### src/rtl/div_seq_ctrl.sv
// Sequencer between the RV32M execute stage and a 32-bit unsigned restoring divider.
// Resolves special cases in one cycle, sign-corrects divider results and keeps a one-entry result cache.
module div_seq_ctrl #(
    parameter int CACHE_EN = 1
) (
    input  logic        i_clk,
    input  logic        i_rst,
    input  logic        i_flush,
    input  logic        i_req_valid,
    output logic        o_req_ready,
    input  logic [1:0]  i_req_op,
    input  logic [31:0] i_req_a,
    input  logic [31:0] i_req_b,
    output logic        o_rsp_valid,
    input  logic        i_rsp_ready,
    output logic [31:0] o_rsp_data,
    output logic        o_div_start,
    output logic [31:0] o_div_a,
    output logic [31:0] o_div_b,
    input  logic        i_div_busy,
    input  logic [31:0] i_div_q,
    input  logic [31:0] i_div_r
);

    typedef enum logic [2:0] {
        S_IDLE  = 3'd0,
        S_START = 3'd1,
        S_RUN   = 3'd2,
        S_FIX   = 3'd3,
        S_RESP  = 3'd4,
        S_DRAIN = 3'd5
    } state_t;

    state_t      r_state;
    state_t      w_next_state;

    logic        r_op_rem;
    logic        r_sgn;
    logic        r_seen_busy;
    logic [31:0] r_a;
    logic [31:0] r_b;
    logic [31:0] r_div_a;
    logic [31:0] r_div_b;
    logic [31:0] r_q_raw;
    logic [31:0] r_r_raw;
    logic [31:0] r_rsp_data;

    logic        r_cache_valid;
    logic        r_cache_sgn;
    logic [31:0] r_cache_a;
    logic [31:0] r_cache_b;
    logic [31:0] r_cache_q;
    logic [31:0] r_cache_r;

    logic        w_sgn;
    logic        w_a_neg;
    logic        w_b_neg;
    logic [31:0] w_ua;
    logic [31:0] w_ub;
    logic        w_b_zero;
    logic        w_ovf;
    logic        w_small;
    logic        w_hit;
    logic        w_direct;
    logic        w_accept;
    logic [31:0] w_dir_q;
    logic [31:0] w_dir_r;
    logic [31:0] w_dir_data;
    logic        w_div_done;
    logic        w_fix_qneg;
    logic        w_fix_rneg;
    logic [31:0] w_fix_q;
    logic [31:0] w_fix_r;

    // Request decode: magnitudes wrap, so the magnitude of 0x80000000 is itself.
    assign w_sgn    = ~i_req_op[0];
    assign w_a_neg  = w_sgn & i_req_a[31];
    assign w_b_neg  = w_sgn & i_req_b[31];
    assign w_ua     = w_a_neg ? (~i_req_a + 32'd1) : i_req_a;
    assign w_ub     = w_b_neg ? (~i_req_b + 32'd1) : i_req_b;
    assign w_b_zero = (i_req_b == 32'd0);
    assign w_ovf    = w_sgn & (i_req_a == 32'h8000_0000) & (i_req_b == 32'hFFFF_FFFF);
    assign w_small  = (w_ua < w_ub);
    assign w_hit    = (CACHE_EN != 0) & r_cache_valid & (r_cache_a == i_req_a)
                    & (r_cache_b == i_req_b) & (r_cache_sgn == w_sgn);
    assign w_direct = w_b_zero | w_ovf | w_small | w_hit;
    assign w_accept = (r_state == S_IDLE) & i_req_valid & ~i_flush;

    always_comb begin
        w_dir_q = 32'd0;
        w_dir_r = 32'd0;
        if (w_b_zero) begin
            w_dir_q = 32'hFFFF_FFFF;
            w_dir_r = i_req_a;
        end else if (w_ovf) begin
            w_dir_q = 32'h8000_0000;
            w_dir_r = 32'd0;
        end else if (w_small) begin
            w_dir_q = 32'd0;
            w_dir_r = w_a_neg ? (~w_ua + 32'd1) : w_ua;
        end else if (w_hit) begin
            w_dir_q = r_cache_q;
            w_dir_r = r_cache_r;
        end
    end

    assign w_dir_data = i_req_op[1] ? w_dir_r : w_dir_q;

    assign w_div_done = r_seen_busy & ~i_div_busy;
    assign w_fix_qneg = r_sgn & (r_a[31] ^ r_b[31]);
    assign w_fix_rneg = r_sgn & r_a[31];
    assign w_fix_q    = w_fix_qneg ? (~r_q_raw + 32'd1) : r_q_raw;
    assign w_fix_r    = w_fix_rneg ? (~r_r_raw + 32'd1) : r_r_raw;

    always_ff @(posedge i_clk or posedge i_rst) begin
        if (i_rst) begin
            r_state <= S_IDLE;
        end else begin
            r_state <= w_next_state;
        end
    end

    always_comb begin
        w_next_state = r_state;
        o_req_ready  = 1'b0;
        o_rsp_valid  = 1'b0;
        o_div_start  = 1'b0;
        case (r_state)
            S_IDLE: begin
                o_req_ready = 1'b1;
                if (w_accept) begin
                    w_next_state = w_direct ? S_RESP : S_START;
                end
            end
            S_START: begin
                o_div_start  = 1'b1;
                w_next_state = i_flush ? S_DRAIN : S_RUN;
            end
            S_RUN: begin
                if (i_flush) begin
                    w_next_state = S_DRAIN;
                end else if (w_div_done) begin
                    w_next_state = S_FIX;
                end
            end
            S_FIX: begin
                w_next_state = i_flush ? S_IDLE : S_RESP;
            end
            S_RESP: begin
                o_rsp_valid = 1'b1;
                if (i_flush || i_rsp_ready) begin
                    w_next_state = S_IDLE;
                end
            end
            S_DRAIN: begin
                if (w_div_done) begin
                    w_next_state = S_IDLE;
                end
            end
            default: begin
                w_next_state = S_IDLE;
            end
        endcase
    end

    // Divider operands are written only at acceptance, so they stay put through START/RUN/DRAIN.
    always_ff @(posedge i_clk or posedge i_rst) begin
        if (i_rst) begin
            r_op_rem    <= 1'b0;
            r_sgn       <= 1'b0;
            r_seen_busy <= 1'b0;
            r_a         <= 32'd0;
            r_b         <= 32'd0;
            r_div_a     <= 32'd0;
            r_div_b     <= 32'd0;
            r_q_raw     <= 32'd0;
            r_r_raw     <= 32'd0;
            r_rsp_data  <= 32'd0;
        end else begin
            case (r_state)
                S_IDLE: begin
                    if (w_accept) begin
                        r_op_rem <= i_req_op[1];
                        r_sgn    <= w_sgn;
                        r_a      <= i_req_a;
                        r_b      <= i_req_b;
                        if (w_direct) begin
                            r_rsp_data <= w_dir_data;
                        end else begin
                            r_div_a     <= w_ua;
                            r_div_b     <= w_ub;
                            r_seen_busy <= 1'b0;
                        end
                    end
                end
                S_RUN, S_DRAIN: begin
                    if (i_div_busy) begin
                        r_seen_busy <= 1'b1;
                    end
                    if ((r_state == S_RUN) && w_div_done) begin
                        r_q_raw <= i_div_q;
                        r_r_raw <= i_div_r;
                    end
                end
                S_FIX: begin
                    if (!i_flush) begin
                        r_rsp_data <= r_op_rem ? w_fix_r : w_fix_q;
                    end
                end
                default: begin
                end
            endcase
        end
    end

    // The tag ignores op[1] so a DIV and a REM on the same operands share one entry.
    always_ff @(posedge i_clk or posedge i_rst) begin
        if (i_rst) begin
            r_cache_valid <= 1'b0;
            r_cache_sgn   <= 1'b0;
            r_cache_a     <= 32'd0;
            r_cache_b     <= 32'd0;
            r_cache_q     <= 32'd0;
            r_cache_r     <= 32'd0;
        end else if (i_flush) begin
            r_cache_valid <= 1'b0;
        end else if (r_state == S_FIX) begin
            r_cache_valid <= (CACHE_EN != 0);
            r_cache_sgn   <= r_sgn;
            r_cache_a     <= r_a;
            r_cache_b     <= r_b;
            r_cache_q     <= w_fix_q;
            r_cache_r     <= w_fix_r;
        end
    end

    assign o_rsp_data = r_rsp_data;
    assign o_div_a    = r_div_a;
    assign o_div_b    = r_div_b;

endmodule

### config.mk
export PLATFORM = asap7
export DESIGN_NAME = div_seq_ctrl
export DESIGN_NICKNAME = d
export VERILOG_FILES = /design/src/rtl/div_seq_ctrl.sv
export SDC_FILE = /design/constraint.sdc
export NUM_CORES = 1
export LEC_CHECK = 0
export BUFFER_PORTS_ARGS = -buffer_cell BUFx2_ASAP7_75t_R
export CAP_MARGIN = 20
export CORE_ASPECT_RATIO = 1.5
export CORE_MARGIN = 1
export CORE_UTILIZATION = 60
export CORNER = BC
export CTS_CLUSTER_SIZE = 10
export DETAILED_ROUTE_END_ITERATION = 12
export GPL_TIMING_DRIVEN = 0
export MAX_ROUTING_LAYER = M5
export PLACE_DENSITY = 0.82
export SETUP_SLACK_MARGIN = 2.0
export SLEW_MARGIN = 20
export SYNTH_ARGS = -nofsm -noshare
export SYNTH_HDL_FRONTEND = slang
export SYNTH_SLANG_ARGS = --single-unit
### constraint.sdc
# times in ps, capacitances in fF
create_clock -name i_clk -period 790 [get_ports i_clk]
set_clock_uncertainty 15 [all_clocks]
set_input_delay 39.5 -clock i_clk [delete_from_list [all_inputs] [get_ports i_clk]]
set_output_delay 39.5 -clock i_clk [all_outputs]
set_load 5 [all_outputs]
* Word-level counts from Yosys, hierarchy flattened
Index checks and enable logic that the tools add are counted.
** Word-level totals
- Flip-flop bits (word level) :: 360
- Input bits :: 136
** Operators by class
- Equality and inequality tests :: 18
- Bitwise operators :: 25
- Muxes and demuxes :: 37
- Magnitude comparators :: 1
- Reductions and logical operators :: 15
- Add/sub/neg operators :: 5
** Operators by type and width (count)
- $mux 32 :: 18
- $add 32x1->32 const B :: 5
- $not 32->32 :: 5
- $eq 32x32->1 :: 2
- $eq 32x32->1 const B :: 2
- $pmux 32 s2 :: 1
- $logic_not 32->1 :: 1
- $lt 32x32->1 :: 1
- $mux 3 :: 8
- $pmux 3 s6 :: 1
- $ne 2x2->1 const B :: 7
- $and 1x1->1 :: 12
- $reduce_and 4->1 :: 3
- $mux 1 :: 8
- $eq 3x2->1 const B :: 2
- $eq 3x3->1 const B :: 2
- $reduce_and 2->1 :: 3
- $reduce_bool 2->1 :: 3
- $not 1->1 :: 4
- $eq 3x1->1 const B :: 1
- $logic_not 3->1 :: 1
- $ne 3x3->1 const B :: 1
- $or 1x1->1 :: 3
- $reduce_and 3->1 :: 1
- 6 further kinds :: 6

* Depth between registers and ports, before layout
Gate-level depths: netlist of run 1.
- Word-level depth :: 13
- Depth in mapped cells :: 18
- Gate-level depth less buffers :: 12

* Worst setup path after synthesis of run 1
Ideal clock, no wire load.
- Kind :: in2reg
- From :: in i_req_b[1]
- To :: reg r_rsp_data[0] (netlist: o_rsp_data[0])
- Setup slack :: 356.8 ps
- Required time :: 760.3 ps
- Stages on the path :: 16
- Buffers on the path :: 4
- Arrival :: 403.5 ps
- Path through :: BUFx3 -> OR4x1 -> OR4x1 -> BUFx3 -> OR4x1 -> OA211x2 -> XOR2x2 -> AND4x1 -> AND3x2 -> AND5x2 -> AOI221x1 -> BUFx6f -> AOI21x1 -> BUFx3 -> AO21x1 -> OA22x2
** On the way
- Longest elaborated chain between the ends :: 11
- Elaborated cells on any way between the ends :: 27
- Those cells by class :: add/sub (1); order compare (1); eq/ne (3); mux (13); bitwise (7); reduce/logical (2)
** RTL lines
- from (decl) :: RTL line 13 : input logic [31:0] i_req_b,
- $not 32->32 / $eq 32x32->1 (equally long branches) :: RTL line 80, 85
- $add 32x1->32 / $and 1x1->1 (equally long branches) :: RTL line 80, 85
- $mux 32 / $and 1x1->1 (equally long branches) :: RTL line 80, 85
- $lt 32x32->1 / $mux 32 (equally long branches) :: RTL line 83, 101
- $mux 32 :: RTL line 98 : end else if (w_small) begin
- $mux 32 :: RTL line 95 : end else if (w_ovf) begin
- $mux 32 :: RTL line 92 : if (w_b_zero) begin
- $mux 32 :: RTL line 107 : assign w_dir_data = i_req_op[1] ? w_dir_r : w_dir_q;
- $mux 32 :: RTL line 187 : if (w_direct) begin
- $mux 32 :: RTL line 182 : if (w_accept) begin
- $pmux 32 s2 :: RTL line 180 : case (r_state)
- to (signal assigned) :: RTL line 188 : r_rsp_data <= w_dir_data;
- to (signal assigned) :: RTL line 207 : r_rsp_data <= r_op_rem ? w_fix_r : w_fix_q;
- to (decl) :: RTL line 46 : logic [31:0] r_rsp_data;
Parallel ways exist; a longest one is shown, timed or not. The select of a mux whose other input is x is not followed.
A chain may end at the register's enable or synchronous reset.

* Final worst setup path of run 1
- From :: in i_req_a[6]
- To :: reg r_rsp_data[13] (netlist: o_rsp_data[13])
** On the way
- Longest elaborated chain between the ends :: 13
- Elaborated cells on any way between the ends :: 31
- Those cells by class :: add/sub (2); order compare (1); eq/ne (3); mux (14); bitwise (10); reduce/logical (1)
** RTL lines
- from (decl) :: RTL line 12 : input logic [31:0] i_req_a,
- $not 32->32 :: RTL line 79 : assign w_ua = w_a_neg ? (~i_req_a + 32'd1) : i_req_a;
- $add 32x1->32 :: RTL line 79
- $mux 32 :: RTL line 79
- $not 32->32 :: RTL line 100 : w_dir_r = w_a_neg ? (~w_ua + 32'd1) : w_ua;
- $add 32x1->32 :: RTL line 100
- $mux 32 :: RTL line 100
- $mux 32 :: RTL line 98
- $mux 32 :: RTL line 95
- $mux 32 :: RTL line 92
- $mux 32 :: RTL line 107
- $mux 32 :: RTL line 187
- $mux 32 :: RTL line 182
- $pmux 32 s2 :: RTL line 180
Parallel ways exist; a longest one is shown, timed or not. The select of a mux whose other input is x is not followed.

==> results.cfg, run 1 <==
[placed_design]
portBuffers = 193
pre_cts_slack_ps = 299
place_hpwl_um = 7280
place_congestion = 0.712

[pwr]
clkPwrFrac_pct = 17.5
p_seq_share_pct = 33.4
p_int_uw = 2670
combPwrFrac_pct = 49.0
vdd_drop_max_v = 0.00347
p_sw_uw = 1560
p_per_area_nw_per_um2 = 10300
power_uw = 4230
netSwitchingFraction_pct = 36.9
leakagePower_uw = 0.228

[synthesis]
async_reset_ff_share_pct = 100
yosys.cell_types.count = 45
yosys_warnings = 1
syn_area_per_cell_sq_um = 0.147
ys_ff_latch = 360
syn_inst = 2252
syn_area_sq_um = 331
synth_top_flop_cell = DFFASRHQNx1
synth_sequential_area_ratio_pct = 41.2

[clocking]
ctsHoldBuffers = 395
cts_tree = done
clk_latency_ps = 74
cts-root-buf = BUFx8
htree_levels = 2
postCtsSetupBuffers = 0
cts_buffer_depth = 3
cts_resized = 0
clk_pin_slew_ps = 9
numCtsBuffers = 41
cts.sinks = 360

[detailed_routing]
via_count = 27300
drt_wl_total_um = 10100
drc = 0
drtPass1Iterations = 4
drt_iter0_markers = 665
avgViaCountPerCell = 7.87
wl_m3_um = 5520
avgRoutedWirePerCell_um = 2.90
postRouteAntennaNets = 0
dr_wl_m4_um = 1180
wl_m2_um = 2570

[outcome]
outcome = finished, final reports clean

[global_routing]
first_global_vias = 25100
grt_overflow = 0
grt_max_degree = 52
grt_pass1_wl_um = 14700
grt_usage_pct = 23.9

[job]
cap_violations = 0

[critical_path]
cp.arrival_ps = 484
slowest_stage = OR4x1
cp_max_fo = 10
critPathMaxStageDelay_ps = 43
worstPathRequired_ps = 827
path_cells = BUFx2 -> BUFx2 -> OR4x1 -> OR3x1 -> BUFx4f -> OR4x1 -> AO21x1 -> XNOR2x2 -> AND4x1 -> AND3x2 -> AND5x2 -> AOI221x1 -> BUFx6f -> AOI21x1 -> BUFx3 -> AO21x1 -> OA22x2
start_kind = input port
critPathKind = input port to flop
end_kind = flop

[die]
fp.dieW_um = 21.2
row_count = 106
core_sq_um = 547
ios = 235
start_util_pct = 60.5
die_h_um = 30.8
die-area_sq_um = 652

[finish]
nNetsFinal = 3386
drive_gt1_share_pct = 44.4
area_growth_pct = 24.4
diodes = 0
fillers = 2479
post-route-util_pct = 75.3

[sta]
setup_viol_count_final = 0
tightest_slew_ps = 98.8
relSlewSlack_pct = 69.1
rsz0062_at_grt = no
setup_tns_ps = 0
fin_ws_ps = 343
finalHoldViolCount = 0
period_share_pct = 56.5
fin_crit_ps = 447
timing.fmax_mhz = 2240
drv_slew = 0

[worst_hold_path]
hp-class = input port to asynchronous set/reset pin
per-layer routing:
metal,up-vias,share of wire [%],global-route usage (%)
M1,9397,-,-
M2,14800,26,33.1
M4,455,12,3.58
M5,0,7.8,9.03
M6,0,0,-
M7,-,0,-
M3,2593,55,43.1
final timing paths:
check	from	endpoint	slack [ps]	cells past startpoint
max in group asynchronous	i_rst	r_cache_b[26]	599	10
min in group i_clk	i_req_b[7]	r_b[7]	4	4
worst max-delay path	i_req_a[6]	o_rsp_data[13]	343	17
worst max register to register	r_r_raw[0]	o_rsp_data[31]	352	13
worst min register to register	r_cache_q[0]	r_cache_q[0]	26	1
worst min-delay path	i_rst	o_rsp_data[30]	3	6
stage by stage:
stage	cell area, sq um	hold WS (ps)	cells
after floorplan	347	18.5	2611
final	412	3.16	3463
after global routing	412	0.626	3463
after detailed placement	370	24.3	3024
after CTS	412	0.778	3463
after global placement	367	24.2	3016
power groups by stage:
stage | logic, uW | clock network, uW | registers (uW)
global route | 2130 | 761 | 1430
detailed placement | 1910 | 0 | 1420
global placement | 1880 | 0 | 1450
finish | 2080 | 743 | 1410
floorplan | 1590 | 0 | 1410
CTS | 2040 | 737 | 1410
Yosys cell counts, types with 3 or more instances:
cell type / count / share of area [%]
OA211x2: 10 / 0.35
OR4x1: 46 / 1.4
AND5x1: 10 / 0.35
AO221x1: 15 / 0.66
BUFx4f: 4 / 0.14
OR2x2: 32 / 0.85
NOR2x1: 96 / 2.5
OR3x1: 76 / 2.0
OA31x2: 47 / 3.1
AOI22x1: 14 / 0.62
AOI21x1: 85 / 3.0
BUFx2: 176 / 3.9
OA22x2: 23 / 1.0
OAI22x1: 11 / 0.48
NAND2x1: 218 / 5.8
DFFASRHQNx1: 360 / 41
AND2x2: 60 / 1.6
XOR2x2: 66 / 3.2
AO32x1: 4 / 0.14
OR5x1: 13 / 0.46
BUFx3: 18 / 0.48
MAJx2: 6 / 0.24
OA222x2: 3 / 0.16
OAI21x1: 41 / 1.4
INVx1: 125 / 1.7
AND3x1: 113 / 3.0
XNOR2x2: 94 / 4.6
AO22x1: 20 / 0.79
AND4x1: 23 / 0.71
AO21x1: 144 / 3.8
AOI211x1: 24 / 1.3
OA21x2: 250 / 7.7
AOI221x1: 9 / 0.55
worst max-delay path, delay by kind of cell:
kind | cells | cell delay [ps]
compound gates | 5 | 109
xor+xnor | 1 | 23
buf+inv | 5 | 112
simple gates | 6 | 180
cell usage in the layout, fill, tap and decap left out, types with 9 or more instances in the layout:
cell type and count:
AOI22x1 14, TIEHIx1 360, OAI21x1 41, AO221x1 15, XOR2x2 66, NOR2x1 96
OR3x1 76, BUFx2 764, OR2x2 32, INVx1 124, AND2x2 60, NAND2x1 218
AOI211x1 24, AO22x1 20, OA211x2 10, DFFASRHQNx1 360, OR5x1 13, AOI221x1 9
OA21x2 250, AND5x1 10, AO21x1 144, OA22x2 23, BUFx3 18, BUFx16f 44
OAI22x1 11, AND3x1 113, XNOR2x2 94, OR4x1 46, OA31x2 47, AND4x1 23
AOI21x1 85
layout make-up:
class | instances | area, sq um | share of cell area (%)
Multi-Input combinational cell | 1565 | 174 | 42.2
Sequential cell | 360 | 136 | 33.1
Timing Repair Buffer | 596 | 45.4 | 11.0
Tie cell | 360 | 15.7 | 3.82
Buffer | 201 | 15.4 | 3.75
Clock buffer | 41 | 12.4 | 3.02
Tap cell | 212 | 6.18 | 1.50
Inverter | 125 | 5.50 | 1.33
Clock inverter | 3 | 0.904 | 0.220
cell families after synthesis:
family                     share of synthesized area [%]
other                                             0.0132
xor gates and xnor gates                            7.80
DFF                                                 41.2
AOI/OAI and AO/OA                                   25.5
and+or+nand+nor                                     19.0
adders and majority gates                          0.238
buffers and inverters                               6.31
Note: power is estimated with default switching activity, not from simulation.
==> run 2, diff against run 1 <==
==> constraint.sdc (replaced) <==
# times in ps, capacitances in fF
create_clock -name i_clk -period 460 [get_ports i_clk]
set_clock_uncertainty 15 [all_clocks]
set_input_delay 23 -clock i_clk [delete_from_list [all_inputs] [get_ports i_clk]]
set_output_delay 23 -clock i_clk [all_outputs]
set_load 5 [all_outputs]
==> results.cfg, run 2 (same netlist as run 1, synthesis figures left out) <==
[critical_path]
critPathKind = flop to flop
cp.depth = 13
cp_max_fo = 9
end_kind = flop
critPathMaxStageDelay_ps = 62
ff2ff_path_depth = 13
cp_top_family = simple AND/OR/NAND/NOR gates
start_kind = flop
slowest_stage = DFFASRHQNx1
cp.arrival_ps = 481
path_cells = AND5x1 -> AND5x1 -> AND4x1 -> AND5x1 -> AND4x1 -> AO21x1 -> BUFx2 -> AND2x2 -> XNOR2x2 -> AND2x2 -> OR3x1 -> OAI21x1 -> AO21x1
crit_top_cell = AND5x1
path_buf_inv = 1
worstPathRequired_ps = 501

[clocking]
numCtsBuffers = 41
htree_levels = 2
clk_latency_ps = 76
cts_tree = done
clk_pin_slew_ps = 9
cts-root-buf = BUFx8
cts_resized = 0
cts_buffer_depth = 3
cts.sinks = 360

[global_routing]
first_global_vias = 26500
grt_overflow = 0
grt_usage_pct = 25.9
grt_max_degree = 88
grt_pass1_wl_um = 15800

[detailed_routing]
via_count = 28500
drtPass1Iterations = 4
avgRoutedWirePerCell_um = 3.01
drt_iter0_markers = 613
drt_wl_total_um = 10900
drc = 0
postRouteAntennaNets = 0
avgViaCountPerCell = 7.87

[job]
cap_violations = 0

[die]
die_h_um = 30.8
ios = 235
fp.dieW_um = 21.2
row_count = 106
die-area_sq_um = 652
core_sq_um = 547
start_util_pct = 60.5

[finish]
area_growth_pct = 27.7
final_common_cell = BUFx2
fin_cells = 3621
diodes = 0
drive_gt1_share_pct = 46.9
nNetsFinal = 3544
fin_area_sq_um = 423
fillers = 2352
layout_common_cells = 926 x BUFx2, 360 x DFFASRHQNx1, 360 x TIEHIx1

[pwr]
p_per_area_nw_per_um2 = 17600
vdd_drop_max_v = 0.00650
leakagePower_uw = 0.234
power_uw = 7450

[sta]
setup_tns_ps = 0
fin_crit_ps = 440
rsz0062_at_grt = no
tightest_slew_ps = 202
period_share_pct = 95.5
finalHoldViolCount = 0
setup_viol_count_final = 0
timing.fmax_mhz = 2280
drv_slew = 0
relSlewSlack_pct = 36.9

[outcome]
outcome = finished, final reports clean

[placed_design]
portBuffers = 193
place_congestion = 0.714
placed_cell_area_sq_um = 368
place_hpwl_um = 7270
dp_cells = 3020

[worst_hold_path]
worstHoldPathCells = 5
hp-class = input port to flop
## run 2: cell count changes in the layout (fill, tap and decap cells not counted)
cell,delta
CKINVDCx12,-1
BUFx16f,-4
INVx3,-1
INVx8,-1
BUFx2,+162
INVx6,+1
CKINVDCx20,+1
CKINVDCx16,+1
## run 2: where the power goes
part	leakage (uW)	internal (uW)	total [uW]	switching (uW)
Clock	0.0133	785	1310	523
Sequential	0.0448	1990	2440	457
Combinational	0.176	1910	3700	1790
Total	0.234	4680	7450	2770
## run 2: final cells by class
type / instances / area, sq um / share of cell area [%]
multi-input cells: 1565 / 174 / 41.1
flip-flops and latches: 360 / 136 / 32.3
repair buffers: 754 / 56.0 / 13.2
tie cells: 360 / 15.7 / 3.72
plain buffers: 201 / 15.4 / 3.65
clock buffers: 41 / 12.4 / 2.94
well taps: 212 / 6.18 / 1.46
inverters: 125 / 5.54 / 1.31
clock inverters: 3 / 1.37 / 0.324
## run 2: path summary, 6_finish.rpt
path,startpoint,endpoint,slack (ps)
hold reg to reg,r_cache_a[0],r_cache_a[0],26
setup / recovery,r_r_raw[0],o_rsp_data[31],20
min in group asynchronous,i_rst,o_div_b[17],5
hold / removal,i_req_a[3],r_a[3],3
setup reg to reg,r_r_raw[0],o_rsp_data[31],20
max in group asynchronous,i_rst,r_a[23],328
## run 2: repair_timing
action / 4_1_cts / 5_1_grt
hold buffers: 557 / 0
hold endpoints to repair: 363 / 0
setup buffers: 0 / 0
## run 2: worst reg2reg max path, stage by stage, from the launching register on
cell	delay [ps]
DFFASRHQNx1	62
AND5x1	45
AND5x1	41
AND4x1	38
AND5x1	43
AND4x1	30
AO21x1	17
BUFx2	23
AND2x2	19
XNOR2x2	27
AND2x2	15
OR3x1	23
OAI21x1	10
AO21x1	13
## run 2: through the flow
step	util (%)	hold WS (ps)	setup slack (ps)
finish	77.3	2.99	20.5
global route	77.3	0.481	16.5
CTS	77.3	0.0234	32.6
detailed placement	67.3	21.9	-14.5
global placement	67.1	21.2	-58.9
floorplan	-	2.03	43.3
## run 2: metal layers
layer | share of wire (%) | routed length, um | global-route usage [%]
M7 | 0 | 0 | -
M6 | 0 | 0 | -
M5 | 10 | 1110 | 12.2
M4 | 12 | 1280 | 4.32
M3 | 53 | 5820 | 45.9
M2 | 25 | 2670 | 34.4
==> run 3, diff against run 2 <==
--- a/config.mk
+++ b/config.mk
@@ -9,13 +9,13 @@
 export CAP_MARGIN = 20
 export CORE_ASPECT_RATIO = 1.5
 export CORE_MARGIN = 1
-export CORE_UTILIZATION = 60
+export CORE_UTILIZATION = 50
 export CORNER = BC
 export CTS_CLUSTER_SIZE = 10
 export DETAILED_ROUTE_END_ITERATION = 12
 export GPL_TIMING_DRIVEN = 0
 export MAX_ROUTING_LAYER = M5
-export PLACE_DENSITY = 0.82
+export PLACE_DENSITY = 0.69
 export SETUP_SLACK_MARGIN = 2.0
 export SLEW_MARGIN = 20
 export SYNTH_ARGS = -nofsm -noshare
==> constraint.sdc (replaced) <==
# times in ps, capacitances in fF
create_clock -name i_clk -period 530 [get_ports i_clk]
set_clock_uncertainty 15 [all_clocks]
set_input_delay 26.5 -clock i_clk [delete_from_list [all_inputs] [get_ports i_clk]]
set_output_delay 26.5 -clock i_clk [all_outputs]
set_load 5 [all_outputs]
==> results.cfg, run 3 (same netlist as run 1, synthesis figures left out) <==
[outcome]
outcome = finished, final reports clean

[critical_path]
cp.arrival_ps = 481
cp_top_family = simple AND/OR/NAND/NOR gates
path_cells = BUFx2 -> BUFx2 -> BUFx2 -> OR4x1 -> OR3x1 -> BUFx4f -> OR4x1 -> AO21x1 -> XNOR2x2 -> AND4x1 -> AND3x2 -> AND5x2 -> AOI221x1 -> BUFx6f -> AOI21x1 -> BUFx3 -> AO21x1 -> OA22x2
critPathMaxStageDelay_ps = 41
start_kind = input port
end_kind = flop
worstPathRequired_ps = 569
critPathKind = input port to flop
path_buf_inv = 6
cp_max_fo = 10
slowest_stage = OR4x1
crit_top_cell = BUFx2

[sta]
fin_ws_ps = 87.6
timing.fmax_mhz = 2260
drv_slew = 0
setup_tns_ps = 0
finalHoldViolCount = 0
relSlewSlack_pct = 37.8
rsz0062_at_grt = no
fin_crit_ps = 442
tightest_slew_ps = 199
period_share_pct = 83.5
setup_viol_count_final = 0

[finish]
fin_cells = 3623
nNetsFinal = 3526
diodes = 0
fin_area_sq_um = 422
fillers = 3328
drive_gt1_share_pct = 46.7
final_common_cell = BUFx2
layout_common_cells = 906 x BUFx2, 360 x DFFASRHQNx1, 360 x TIEHIx1
area_growth_pct = 27.5

[die]
row_count = 116
ios = 235
die_h_um = 33.5
core_sq_um = 656
die-area_sq_um = 771
start_util_pct = 50.5
fp.dieW_um = 23.0

[placed_design]
place_hpwl_um = 7650
dp_cells = 3040
place_congestion = 0.710
pre_cts_slack_ps = 47.0
portBuffers = 193
placed_cell_area_sq_um = 369

[detailed_routing]
avgRoutedWirePerCell_um = 2.89
drt_wl_total_um = 10500
postRouteAntennaNets = 0
wl_m2_um = 2900
dr_wl_m4_um = 972
avgViaCountPerCell = 7.53
via_count = 27300
drtPass1Iterations = 4
drt_iter0_markers = 574
wl_m3_um = 5920
drc = 0

[clocking]
numCtsBuffers = 41
cts-root-buf = BUFx8
htree_levels = 2
clk_latency_ps = 75
postCtsSetupBuffers = 0
cts_tree = done
clk_pin_slew_ps = 9
cts_buffer_depth = 3
cts.sinks = 360

[global_routing]
grt_max_degree = 81
grt_overflow = 0
grt_pass1_wl_um = 15200
first_global_vias = 25400
grt_usage_pct = 21.1

[pwr]
vdd_drop_max_v = 0.00830
leakagePower_uw = 0.234
p_sw_uw = 2330
combPwrFrac_pct = 49.6
clkPwrFrac_pct = 17.5
netSwitchingFraction_pct = 36.4
power_uw = 6410
p_seq_share_pct = 32.9
p_per_area_nw_per_um2 = 15200
p_int_uw = 4080

[worst_hold_path]
hp-class = input port to flop

[job]
cap_violations = 0
[run 3: final timing paths]
check / startpoint / endpoint / depth (start not counted) / slack [ps]
hold / removal: i_req_b[11] / r_b[11] / 5 / 3
max in group asynchronous: i_rst / r_a[4] / 9 / 323
setup / recovery: i_req_a[6] / o_rsp_data[6] / 18 / 88
hold reg to reg: o_div_b[8] / o_div_b[8] / 1 / 25
setup reg to reg: r_r_raw[0] / o_rsp_data[31] / 13 / 96
min in group asynchronous: i_rst / o_rsp_data[30] / 7 / 11
[run 3: metrics by stage]
step                hold slack, ps  util [%]
global placement              24.3      56.0
detailed placement            20.3      56.2
global route                 0.680      64.3
floorplan                     5.53         -
CTS                          0.152      64.2
finish                        3.12      64.3
[run 3: cell type report]
cell class              instances  area, sq um  share of cell area [%]
clock inverters                 1        0.146                  0.0345
repair buffers                736         55.1                    13.1
multi-input cells            1565          174                    41.2
flip-flops and latches        360          136                    32.3
tie cells                     360         15.7                    3.73
well taps                     232         6.77                    1.60
inverters                     125         5.54                    1.31
plain buffers                 201         15.4                    3.66
clock buffers                  43         13.1                    3.10
[run 3: routing by layer]
| layer | global-route usage (%) | part of all wire [%] |
|---|---|---|
| M5 | 6.71 | 6.5 |
| M6 | - | 0 |
| M2 | 29.4 | 28 |
| M4 | 2.87 | 9.3 |
| M3 | 38.9 | 56 |
| M7 | - | 0 |
[run 3: power by group through the flow]
stage          clock (uW)  sequential [uW]  combinational, uW
3_3_place_gp            0             2140               2830
5_1_grt              1160             2120               3270
6_report             1120             2110               3180
4_1_cts              1120             2100               3140
2_1_floorplan           0             2070               2360
3_5_place_dp            0             2110               2860
[run 3: timing repair]
item / CTS / global route
endpoints found under the hold margin: 345 / 1
gates resized for setup: 0 / 0
hold buffers: 536 / 1
endpoints found under the setup margin: 0 / 0
[run 3: worst register-to-register path, stage by stage, from the launching register on]
cell and delay, ps:
DFFASRHQNx1 63, AND5x1 45, AND5x1 40, AND4x1 37
AND5x1 41, AND4x1 30, AO21x1 16, BUFx2 23
AND2x2 19, XNOR2x2 27, AND2x2 15, OR3x1 23
OAI21x1 10, AO21x1 13
